$ cat src/rtl/fifo_pkg.sv
// Shared definitions for the parametrised synchronous FIFO family:
// pointer/count width helpers, read-mode constants and the error-flag record.
package fifo_pkg;

  localparam bit FWFT_OFF = 1'b0;
  localparam bit FWFT_ON  = 1'b1;

  typedef struct packed {
    logic overflow;
    logic underflow;
  } fifo_err_t;

  // Pointers carry one extra wrap bit above the address bits.
  function automatic int ptr_w(input int depth);
    return $clog2(depth) + 1;
  endfunction

  // Occupancy must represent 0..depth inclusive.
  function automatic int cnt_w(input int depth);
    return $clog2(depth) + 1;
  endfunction

endpackage

$ cat src/rtl/fifo_ram.sv
// Simple dual-port storage for the FIFO: synchronous write port, read port that is
// either combinational (first-word-fall-through) or registered with a load enable.
module fifo_ram
  import fifo_pkg::*;
#(
  parameter int DATA_W = 8,
  parameter int DEPTH  = 16,
  parameter bit FWFT   = FWFT_OFF
) (
  input  logic                     clk,
  input  logic                     rst,
  input  logic                     wr_en,
  input  logic [$clog2(DEPTH)-1:0] wr_addr,
  input  logic [DATA_W-1:0]        wr_data,
  input  logic                     rd_en,
  input  logic [$clog2(DEPTH)-1:0] rd_addr,
  output logic [DATA_W-1:0]        rd_data
);

  logic [DATA_W-1:0] mem_q [DEPTH];

  // Storage is deliberately left unreset.
  always_ff @(posedge clk) begin
    if (wr_en) mem_q[wr_addr] <= wr_data;
  end

  if (FWFT == FWFT_ON) begin : g_async_rd
    assign rd_data = mem_q[rd_addr];
  end else begin : g_reg_rd
    logic [DATA_W-1:0] rd_data_q;
    logic [DATA_W-1:0] rd_data_d;

    always_comb begin
      rd_data_d = rd_data_q;
      if (rd_en) rd_data_d = mem_q[rd_addr];
    end

    always_ff @(posedge clk or negedge rst) begin
      if (!rst) rd_data_q <= '0;
      else      rd_data_q <= rd_data_d;
    end

    assign rd_data = rd_data_q;
  end

endmodule

$ cat src/rtl/sync_fifo_param.sv
// Parametrised single-clock FIFO control: wrap-bit pointers, occupancy count,
// threshold flags and sticky overflow/underflow, around a fifo_ram instance.
module sync_fifo_param
  import fifo_pkg::*;
#(
  parameter int DATA_W   = 8,
  parameter int DEPTH    = 16,
  parameter int AF_LEVEL = DEPTH - 2,
  parameter int AE_LEVEL = 2,
  parameter bit FWFT     = FWFT_OFF
) (
  input  logic                      clk,
  input  logic                      rst,
  input  logic                      wr_en,
  input  logic [DATA_W-1:0]         wr_data,
  input  logic                      rd_en,
  output logic [DATA_W-1:0]         rd_data,
  output logic                      rd_valid,
  output logic                      full,
  output logic                      empty,
  output logic                      almost_full,
  output logic                      almost_empty,
  output logic [cnt_w(DEPTH)-1:0]   count,
  output logic                      overflow,
  output logic                      underflow,
  input  logic                      clr_err
);

  localparam int PTR_W  = ptr_w(DEPTH);
  localparam int ADDR_W = PTR_W - 1;
  localparam int CNT_W  = cnt_w(DEPTH);
  localparam logic [CNT_W-1:0] AF_CNT = CNT_W'(AF_LEVEL);
  localparam logic [CNT_W-1:0] AE_CNT = CNT_W'(AE_LEVEL);

  if (DATA_W < 1) begin : g_bad_width
    $error("sync_fifo_param: DATA_W must be at least 1");
  end
  if ((DEPTH < 2) || ((DEPTH & (DEPTH - 1)) != 0)) begin : g_bad_depth
    $error("sync_fifo_param: DEPTH must be a power of two >= 2");
  end
  if ((AF_LEVEL < 1) || (AF_LEVEL > DEPTH)) begin : g_bad_af
    $error("sync_fifo_param: AF_LEVEL must lie in 1..DEPTH");
  end
  if ((AE_LEVEL < 0) || (AE_LEVEL > DEPTH - 1)) begin : g_bad_ae
    $error("sync_fifo_param: AE_LEVEL must lie in 0..DEPTH-1");
  end

  logic [PTR_W-1:0] wr_ptr_q, wr_ptr_d;
  logic [PTR_W-1:0] rd_ptr_q, rd_ptr_d;
  logic [CNT_W-1:0] count_q, count_d;
  fifo_err_t        err_q, err_d;
  logic             rd_valid_q, rd_valid_d;
  logic             wr_acc, rd_acc;
  logic [DATA_W-1:0] ram_rd_data;

  assign full  = (wr_ptr_q[ADDR_W-1:0] == rd_ptr_q[ADDR_W-1:0]) &&
                 (wr_ptr_q[ADDR_W] != rd_ptr_q[ADDR_W]);
  assign empty = (wr_ptr_q == rd_ptr_q);
  assign wr_acc = wr_en && !full;
  assign rd_acc = rd_en && !empty;

  always_comb begin
    wr_ptr_d   = wr_ptr_q + PTR_W'(wr_acc);
    rd_ptr_d   = rd_ptr_q + PTR_W'(rd_acc);
    count_d    = count_q;
    case ({wr_acc, rd_acc})
      2'b10:   count_d = count_q + CNT_W'(1);
      2'b01:   count_d = count_q - CNT_W'(1);
      default: count_d = count_q;
    endcase
    // A new error event in the same cycle as clr_err keeps the flag set.
    err_d.overflow  = (err_q.overflow  && !clr_err) || (wr_en && full);
    err_d.underflow = (err_q.underflow && !clr_err) || (rd_en && empty);
    rd_valid_d = rd_acc;
  end

  always_ff @(posedge clk or negedge rst) begin
    if (!rst) begin
      wr_ptr_q   <= '0;
      rd_ptr_q   <= '0;
      count_q    <= '0;
      err_q      <= '0;
      rd_valid_q <= 1'b0;
    end else begin
      wr_ptr_q   <= wr_ptr_d;
      rd_ptr_q   <= rd_ptr_d;
      count_q    <= count_d;
      err_q      <= err_d;
      rd_valid_q <= rd_valid_d;
    end
  end

  fifo_ram #(
    .DATA_W (DATA_W),
    .DEPTH  (DEPTH),
    .FWFT   (FWFT)
  ) u_ram (
    .clk     (clk),
    .rst     (rst),
    .wr_en   (wr_acc),
    .wr_addr (wr_ptr_q[ADDR_W-1:0]),
    .wr_data (wr_data),
    .rd_en   (rd_acc),
    .rd_addr (rd_ptr_q[ADDR_W-1:0]),
    .rd_data (ram_rd_data)
  );

  // In fall-through mode the head is masked while empty so reset reads back zero.
  assign rd_data      = (FWFT == FWFT_ON) ? (empty ? '0 : ram_rd_data) : ram_rd_data;
  assign rd_valid     = (FWFT == FWFT_ON) ? !empty : rd_valid_q;
  assign count        = count_q;
  assign almost_full  = (count_q >= AF_CNT);
  assign almost_empty = (count_q <= AE_CNT);
  assign overflow     = err_q.overflow;
  assign underflow    = err_q.underflow;

endmodule

$ cat config.mk
export PLATFORM = asap7
export DESIGN_NAME = sync_fifo_param
export DESIGN_NICKNAME = d
export VERILOG_FILES = /design/src/rtl/fifo_pkg.sv /design/src/rtl/fifo_ram.sv /design/src/rtl/sync_fifo_param.sv
export SDC_FILE = /design/constraint.sdc
export NUM_CORES = 1
export LEC_CHECK = 0
export BUFFER_PORTS_ARGS = -buffer_cell BUFx2_ASAP7_75t_R
export CAP_MARGIN = 5
export CORE_ASPECT_RATIO = 0.8
export CORE_MARGIN = 1.5
export CORE_UTILIZATION = 65
export CORNER = TC
export DETAILED_ROUTE_END_ITERATION = 6
export GPL_ROUTABILITY_DRIVEN = 0
export PLACE_DENSITY = 0.92
export SETUP_SLACK_MARGIN = 30.0
export SLEW_MARGIN = 20
export SYNTH_ARGS = -nofsm -noshare
export SYNTH_HDL_FRONTEND = slang
export SYNTH_HIERARCHICAL = 1
export SYNTH_MINIMUM_KEEP_SIZE = 0
export SYNTH_SLANG_ARGS = --single-unit
$ cat constraint.sdc
# times in ps, capacitances in fF
create_clock -name clk -period 723 [get_ports clk]
set_clock_uncertainty 15 [all_clocks]
set_input_delay 36.15 -clock clk [delete_from_list [all_inputs] [get_ports clk]]
set_output_delay 36.15 -clock clk [all_outputs]
set_load 5 [all_outputs]
==> impl_results.md, run 1 <==
- Power Density: 13000 nW/um2
- Crit-path max FO: 14
- Core area: roughly 160 um2
- Clock share of power: 0.177
- Final Instance Area: between 100 and 150 um2
- Maximum VDD drop: between 6000 and 7000 uV
- Hold Path Class: in -> async
- Post-synth cell types: 39
- Critical Path Max Stage Delay: approximately 90 ps
- Post-DP HPWL: about 1300 um
- Flip-flop and latch count after synthesis: approximately 150
- Most used cell along the critical path: FAx1
- Row count: 42
- Syn_area_per_cell: 0.131 um2
- TritonCTS buffer count: 17
- RR Startpoint: wr_ptr_q[0]
- Max cap viols: 0
- Max Buffers Root-to-Sink: 2
- Die ar.: roughly 260 um2
- Mapped Cells: between 800 and 900
- Buffers & Inverters on Critical Path: 2
- Post-synthesis sequential area ratio: 0.429
- Starting density of the core: 0.669
- Die W: between 15 and 20 um
- Final hold vios: 0
- Total Power: 1530 uW
- Clock latency on the worst-skew pair: 85 ps
- PostCTS Resize Cnt: 0
- Commonest non-fill, non-tap cell in the layout: NAND2x1
- H-tree depth: 4
- Worst path cell trace: XNOR2x1, AND4x2, AO21x2, INVx2, AND2x2, FAx1, INVx1, FAx1, AND3x1, OR5x1, NOR2x1
- WL/cell: ~2.1 um
- Combinational group share of total power: 0.437
- Outcome: finished, final reports clean
- Fmax: roughly 1800 MHz
- DRC viols: 0
- Share of layout cells above drive strength 1: 0.283
- Vias in the first global route: 6623
- Tot GR Track Use: 0.0991
- Setup crit start kind: flip-flop
- Reg2Reg Depth: 11
- Commonest cells after routing, fill and taps aside: NAND2x1, DFFHQNx1, AO21x1
- RSZ-0062 raised after global routing: no
- Slew @ Worst Pin: between 200 and 300 ps
- Non-filler cells, final: 970
- Setup CP Type: reg -> reg
- Top-Level Pins: 33
- Asr flop ratio synth: 0.169
- Detailed Route WL: just over 2000 um
- Vias: between 7000 and 8000
- DRT iter0 DRCs: between 200 and 250
- Leak Pwr: around 0.090 uW
- CP delay by family, top: simple AND/OR/NAND/NOR gates
- Arrival @ worst endpoint: 618 ps
- Setup violators final: 0
- DRT Pass-1 Iters: 4
- CP max-delay cell: FAx1
- Setup crit end kind: flip-flop
- Die Y: ~15 um
- Final core occ: 0.717
- Synthesized area: about 110 um2
- Post-DRT Antenna Nets: 0
- NumNets Final: 888
- PortBufs: 32
- First-pass GRT wire length: approximately 3300 um
- GRT overflow: 0
- Period minus WS final: ~570 ps
- Reg2reg setup slack: around 150 ps
- Area grow syn2layout: 7.15%
- Total negative slack: 0 ps
- Largest net degree at the start of global routing: 68
- Clock slew seen by the registers of the worst setup and hold paths: 16 ps
- Int Pwr: 1000 uW
- Total net switching power: roughly 530 uW
- Max Slew Vio Count: 0
- Period Utilization, post-route: 0.786
- Slew headroom: 0.182
- Worst path required time: 773 ps
- R2R Path End: count[2]
- Placed cells: between 900 and 1000
- Warnings, synthesis: 33
- Most used DFF post-synth: DFFHQNx1
- Switch share: 0.348
- Placed Area: about 110 um2
- CTS tree: done
- Clock tree sinks: between 150 and 200
- Via density per instance: about 7.7
- Antenna Cells: 0
- Sequential share of power: 0.386
- Root buffer cell: BUFx4
[tightest hold or removal path: cells and delay by family]
kind                   cells  cell delay [ps]
buffers and inverters      4              100
[cells by family after synthesis]
logic type / after synthesis / share of synthesized area
other: 2 / 0.000796
DFF: 154 / 0.429
AOI/OAI and AO/OA: 226 / 0.211
xor gates and xnor gates: 22 / 0.0332
and+or+nand+nor: 286 / 0.234
adders and majority gates: 2 / 0.00372
buffers and inverters: 146 / 0.0884
[timing repair]
action                                 CTS  global route
hold buffers                            18             3
endpoints found under the hold margin  157             9
setup buffers                            0             0
[cell usage after synthesis (10+ instances only)]
master       count  area [um2]
AND2x2          14        1.22
AND3x1          17        1.49
AO21x1          92        8.05
AO33x2          10        1.46
BUFx2           31        2.26
BUFx3           18        1.57
DFFASRHQNx1     26        9.86
DFFHQNx1       128        37.3
INVx1           79        3.46
NAND2x1        136        11.9
NOR2x1          76        6.65
OA211x2         46        5.37
OA21x2          67        6.84
OR4x1           19        1.94
XNOR2x2         10        1.60
[worst max path at each step]
stage                     slack (ps)  cells after the start   startpoint        to
after CTS                        159                     11  wr_ptr_q[0]  count[2]
after floorplan                  235                     11  rd_ptr_q[2]  count[2]
after global placement           170                     11  rd_ptr_q[1]  count[2]
final                            155                     11  wr_ptr_q[0]  count[2]
after global routing             135                     11  wr_ptr_q[0]  count[2]
after detailed placement         161                     11  rd_ptr_q[1]  count[2]
[state kept, by name (all words and copies together) (netlist names)]
register       count
wr_ptr_q           5
rd_ptr_q           5
rd_valid           1
underflow          1
overflow           1
u_ram/mem_q      128
count              5
u_ram/rd_data      8
[power groups by stage]
stage,sequential [uW],combinational [uW],clock (uW)
6_report,592,671,271
2_1_floorplan,582,634,0
4_1_cts,592,665,271
3_5_place_dp,599,658,0
3_3_place_gp,598,648,0
5_1_grt,600,698,278
[through the flow]
| stage | hold slack [ps] | setup slack [ps] |
|---|---|---|
| 3_5_place_dp | 45.7 | 161 |
| 3_3_place_gp | 44.9 | 170 |
| 2_1_floorplan | -0.0127 | 235 |
| 6_report | 2.06 | 155 |
| 5_1_grt | 0.956 | 135 |
| 4_1_cts | 0.999 | 159 |
[area by class of cell]
cell class | instances | area (um2)
multi-input cells | 536 | 52.9
flip-flops and latches | 154 | 47.2
fillers | 753 | 46.4
clock buffers | 28 | 5.85
repair buffers | 54 | 4.01
inverters | 84 | 3.81
well taps | 84 | 2.45
tie cells | 26 | 1.14
clock inverters | 4 | 0.408
[routing by layer]
layer / routed length, um / global-route usage / up-vias
M1: - / - / 2821
M2: 750 / 0.236 / 3975
M3: 994 / 0.196 / 575
M4: 285 / 0.0304 / 62
M5: 45 / 0.0201 / 0
M6: 0 / 0 / 0
M7: 0 / 0 / -
Power figures use the tool's default switching activity.
==> inputs of run 2 (changes only) <==
--- a/config.mk
+++ b/config.mk
@@ -9,11 +9,11 @@
 export CAP_MARGIN = 5
 export CORE_ASPECT_RATIO = 0.8
 export CORE_MARGIN = 1.5
-export CORE_UTILIZATION = 65
+export CORE_UTILIZATION = 56
 export CORNER = TC
 export DETAILED_ROUTE_END_ITERATION = 6
 export GPL_ROUTABILITY_DRIVEN = 0
-export PLACE_DENSITY = 0.92
+export PLACE_DENSITY = 0.85
 export SETUP_SLACK_MARGIN = 30.0
 export SLEW_MARGIN = 20
 export SYNTH_ARGS = -nofsm -noshare
==> constraint.sdc (replaced) <==
# times in ps, capacitances in fF
create_clock -name clk -period 520 [get_ports clk]
set_clock_uncertainty 15 [all_clocks]
set_input_delay 26 -clock clk [delete_from_list [all_inputs] [get_ports clk]]
set_output_delay 26 -clock clk [all_outputs]
set_load 5 [all_outputs]
==> run 2 against run 1 <==
  * Clock power increased by 22%
  * Sequential cell count unchanged
  * Sequential power increased by 37%
  * Hold slack improved by 1.9 ps
  * First-iteration DRC count increased by 23%
  * Sequential share of layout area decreased by 0.42 points
  * Combinational power increased by 44%
  * Via count increased by 1.5%
  * Total power increased by 37%
  * Routed wire length about the same
  * Critical endpoint unchanged
==> impl_results.md, run 2 (synthesis gave the netlist of run 1 again) <==
- RSZ-0062 raised after global routing: no
- CP max-delay cell: DFFASRHQNx1
- Worst path required time: 569 ps (-203 ps)
- Commonest non-fill, non-tap cell in the layout: NAND2x1
- Max cap viols: 0 (unchanged)
- Max Slew Vio Count: 0 (unchanged)
- Core area: 190 um2 (+16%)
- Starting density of the core: 0.579 (-0.0900)
- PortBufs: 32 (unchanged)
- Worst hold slack: 4.01 ps (+1.95 ps)
- Highest Signal Layer: M5
- Final core occ: 0.627 (-0.0899)
- Setup CP Type: reg -> reg
- Max FFs per register: 128 (unchanged)
- Antenna Cells: 0 (unchanged)
- R2R Path End: count[2]
- Post-DRT Antenna Nets: 0 (unchanged)
- Share of layout cells above drive strength 1: 0.302 (+0.0189)
- DRT Pass-1 Iters: 4 (unchanged)
- Multi-input gate area: 52.9 um2 (unchanged)
- Setup violators final: 0 (unchanged)
- Post-DP HPWL: 1320 um (-0.99%)
- Area grow syn2layout: 8.30%
- DRT iter0 DRCs: 270 (+23%)
- Row count: 45 (+7.1%)
- Die ar.: 290 um2 (+13%)
- Setup crit start kind: flip-flop
- Die Y: 15.5 um (+6.1%)
- Clock tree sinks: 154 (unchanged)
- RR Startpoint: wr_ptr_q[3]
- Root buffer cell: BUFx4
- Worst Hold End: count[1]
- Wl on M2: 772 um (+2.9%)
- Critical Path Max Stage Delay: 71 ps (-22 ps)
- Arrival @ worst endpoint: 524 ps (-93 ps)
- Reg2reg setup slack: 45 ps (-110 ps)
- DRC viols: 0 (unchanged)
- Slew headroom: 0.495 (+0.313)
- Commonest cells after routing, fill and taps aside: NAND2x1, DFFHQNx1, AO21x1
- TritonCTS buffer count: 17 (unchanged)
- GRT overflow: 0 (unchanged)
- Slew @ Worst Pin: 162 ps (-100 ps)
- Clock latency on the worst-skew pair: 84 ps (about the same)
- Vias in the first global route: 6611 (-0.18%)
- Outcome: finished, final reports clean
- Reg2Reg Depth: 12 (+1)
- Placed cells: 936 (+2.1%)
- Total negative slack: 0 ps (unchanged)
- Worst path cell trace: XNOR2x2, AND4x2, BUFx3, AO21x2, AND2x2, FAx1, INVx1, FAx1, BUFx3, AND3x1, OR5x1, NOR2x1
- CTS tree: done
- WL/cell: 2.07 um (-3.0%)
- Period minus WS final: 475 ps (-92.9 ps)
- Hold path cells: 4
- Final hold vios: 0 (unchanged)
- First-pass GRT wire length: 3320 um (+1.3%)
- M4 WL post-DR: 307 um (+7.7%)
- Register area: 47.2 um2 (unchanged)
- M3 wire len: 944 um (-5.0%)
- Vias: 7543 (+1.5%)
- Setup crit end kind: flip-flop
- Period Utilization, post-route: 0.914 (+0.128)
- CP delay by family, top: simple AND/OR/NAND/NOR gates
- Final Instance Area: 119 um2 (+1.1%)
- Worst hold start: rd_en
- H-tree depth: 4 (unchanged)
- Placed Area: 111 um2 (+1.2%)
- Max Buffers Root-to-Sink: 2 (unchanged)
- Die W: 18.7 um (+6.4%)
- Buffers & Inverters on Critical Path: 3 (+1)
- Largest reg by FF count: u_ram/mem_q
- Tot GR Track Use: 0.0878 (-0.0112)
- Leak Pwr: 0.0915 uW (+1.2%)
- Clock slew seen by the registers of the worst setup and hold paths: 16 ps (about the same)
- Detailed Route WL: 2070 um (about the same)
- Crit-path max FO: 13 (-1)
- Power Density: 17700 nW/um2 (+36%)
- Hold Path Class: in -> reg
- Filler instances: 922 (+22%)
- Non-filler cells, final: 1000 (+3.1%)
- Maximum VDD drop: 6680 uV (+8.6%)
- Fmax: 2100 MHz (+20%)
- PostCTS Resize Cnt: 0 (unchanged)
- Via density per instance: 7.54 (-1.6%)
- Largest net degree at the start of global routing: 39 (-43%)
- Top-Level Pins: 33 (unchanged)
- NumNets Final: 912 (+2.7%)
run 2: cell types whose count changed in the layout (fill, tap and decap cells not counted):
cell / before / now
BUFx24: 4 / 1
BUFx10: 17 / 19
INVx6: 2 / 0
INVx5: 1 / 3
BUFx2: 57 / 63
BUFx3: 0 / 16
BUFx4f: 2 / 1
INVx3: 2 / 6
run 2: worst max path at each step:
stage                start       end  slack, ps  cells after the start
3_3_place_gp   wr_ptr_q[2]  count[2]         27                     11
4_1_cts        wr_ptr_q[2]  count[2]         42                     12
2_1_floorplan  rd_ptr_q[2]  count[2]         32                     11
3_5_place_dp   wr_ptr_q[2]  count[2]         18                     11
5_1_grt        wr_ptr_q[2]  count[2]         31                     12
6_report       wr_ptr_q[3]  count[2]         45                     12
run 2: stage by stage:
| stage | total power, uW | setup WS (ps) |
|---|---|---|
| 2_1_floorplan | 1690 | 32.5 |
| 3_3_place_gp | 1750 | 27.1 |
| 4_1_cts | 2100 | 41.8 |
| 3_5_place_dp | 1760 | 18.2 |
| 5_1_grt | 2170 | 30.7 |
| 6_report | 2110 | 44.8 |
run 2: repair_timing:
action,CTS,global route
setup buffers,1,2
hold buffers,29,0
endpoints found under the setup margin,1,4
hold endpoints to repair,159,0
pin swaps,1,0
run 2: per-layer routing:
| metal | vias to the layer above | global-route usage |
|---|---|---|
| M1 | 2870 | - |
| M2 | 4066 | 0.228 |
| M6 | 0 | 0 |
| M3 | 556 | 0.158 |
| M5 | 0 | 0.0207 |
| M7 | - | 0 |
| M4 | 51 | 0.0245 |
run 2: layout make-up:
class                           count  share of cell area
Clock inverter                      8             0.00564
Timing Repair Buffer               78              0.0504
Tap cell                           90              0.0221
Clock buffer                       24              0.0393
Multi-Input combinational cell    536               0.444
Tie cell                           26             0.00956
Sequential cell                   154               0.397
Inverter                           84              0.0320
run 2: where the power goes:
part           internal (uW)  switching [uW]  leakage, uW
Combinational            493             471       0.0498
Sequential               675             136       0.0340
Clock                    192             138      0.00771
run 2: worst register-to-register path, stage delays in order, from the launching register on:
cell,delay (ps)
DFFASRHQNx1,71
XNOR2x2,42
AND4x2,19
BUFx3,28
AO21x2,30
AND2x2,25
FAx1,39
INVx1,26
FAx1,59
BUFx3,27
AND3x1,16
OR5x1,48
NOR2x1,12
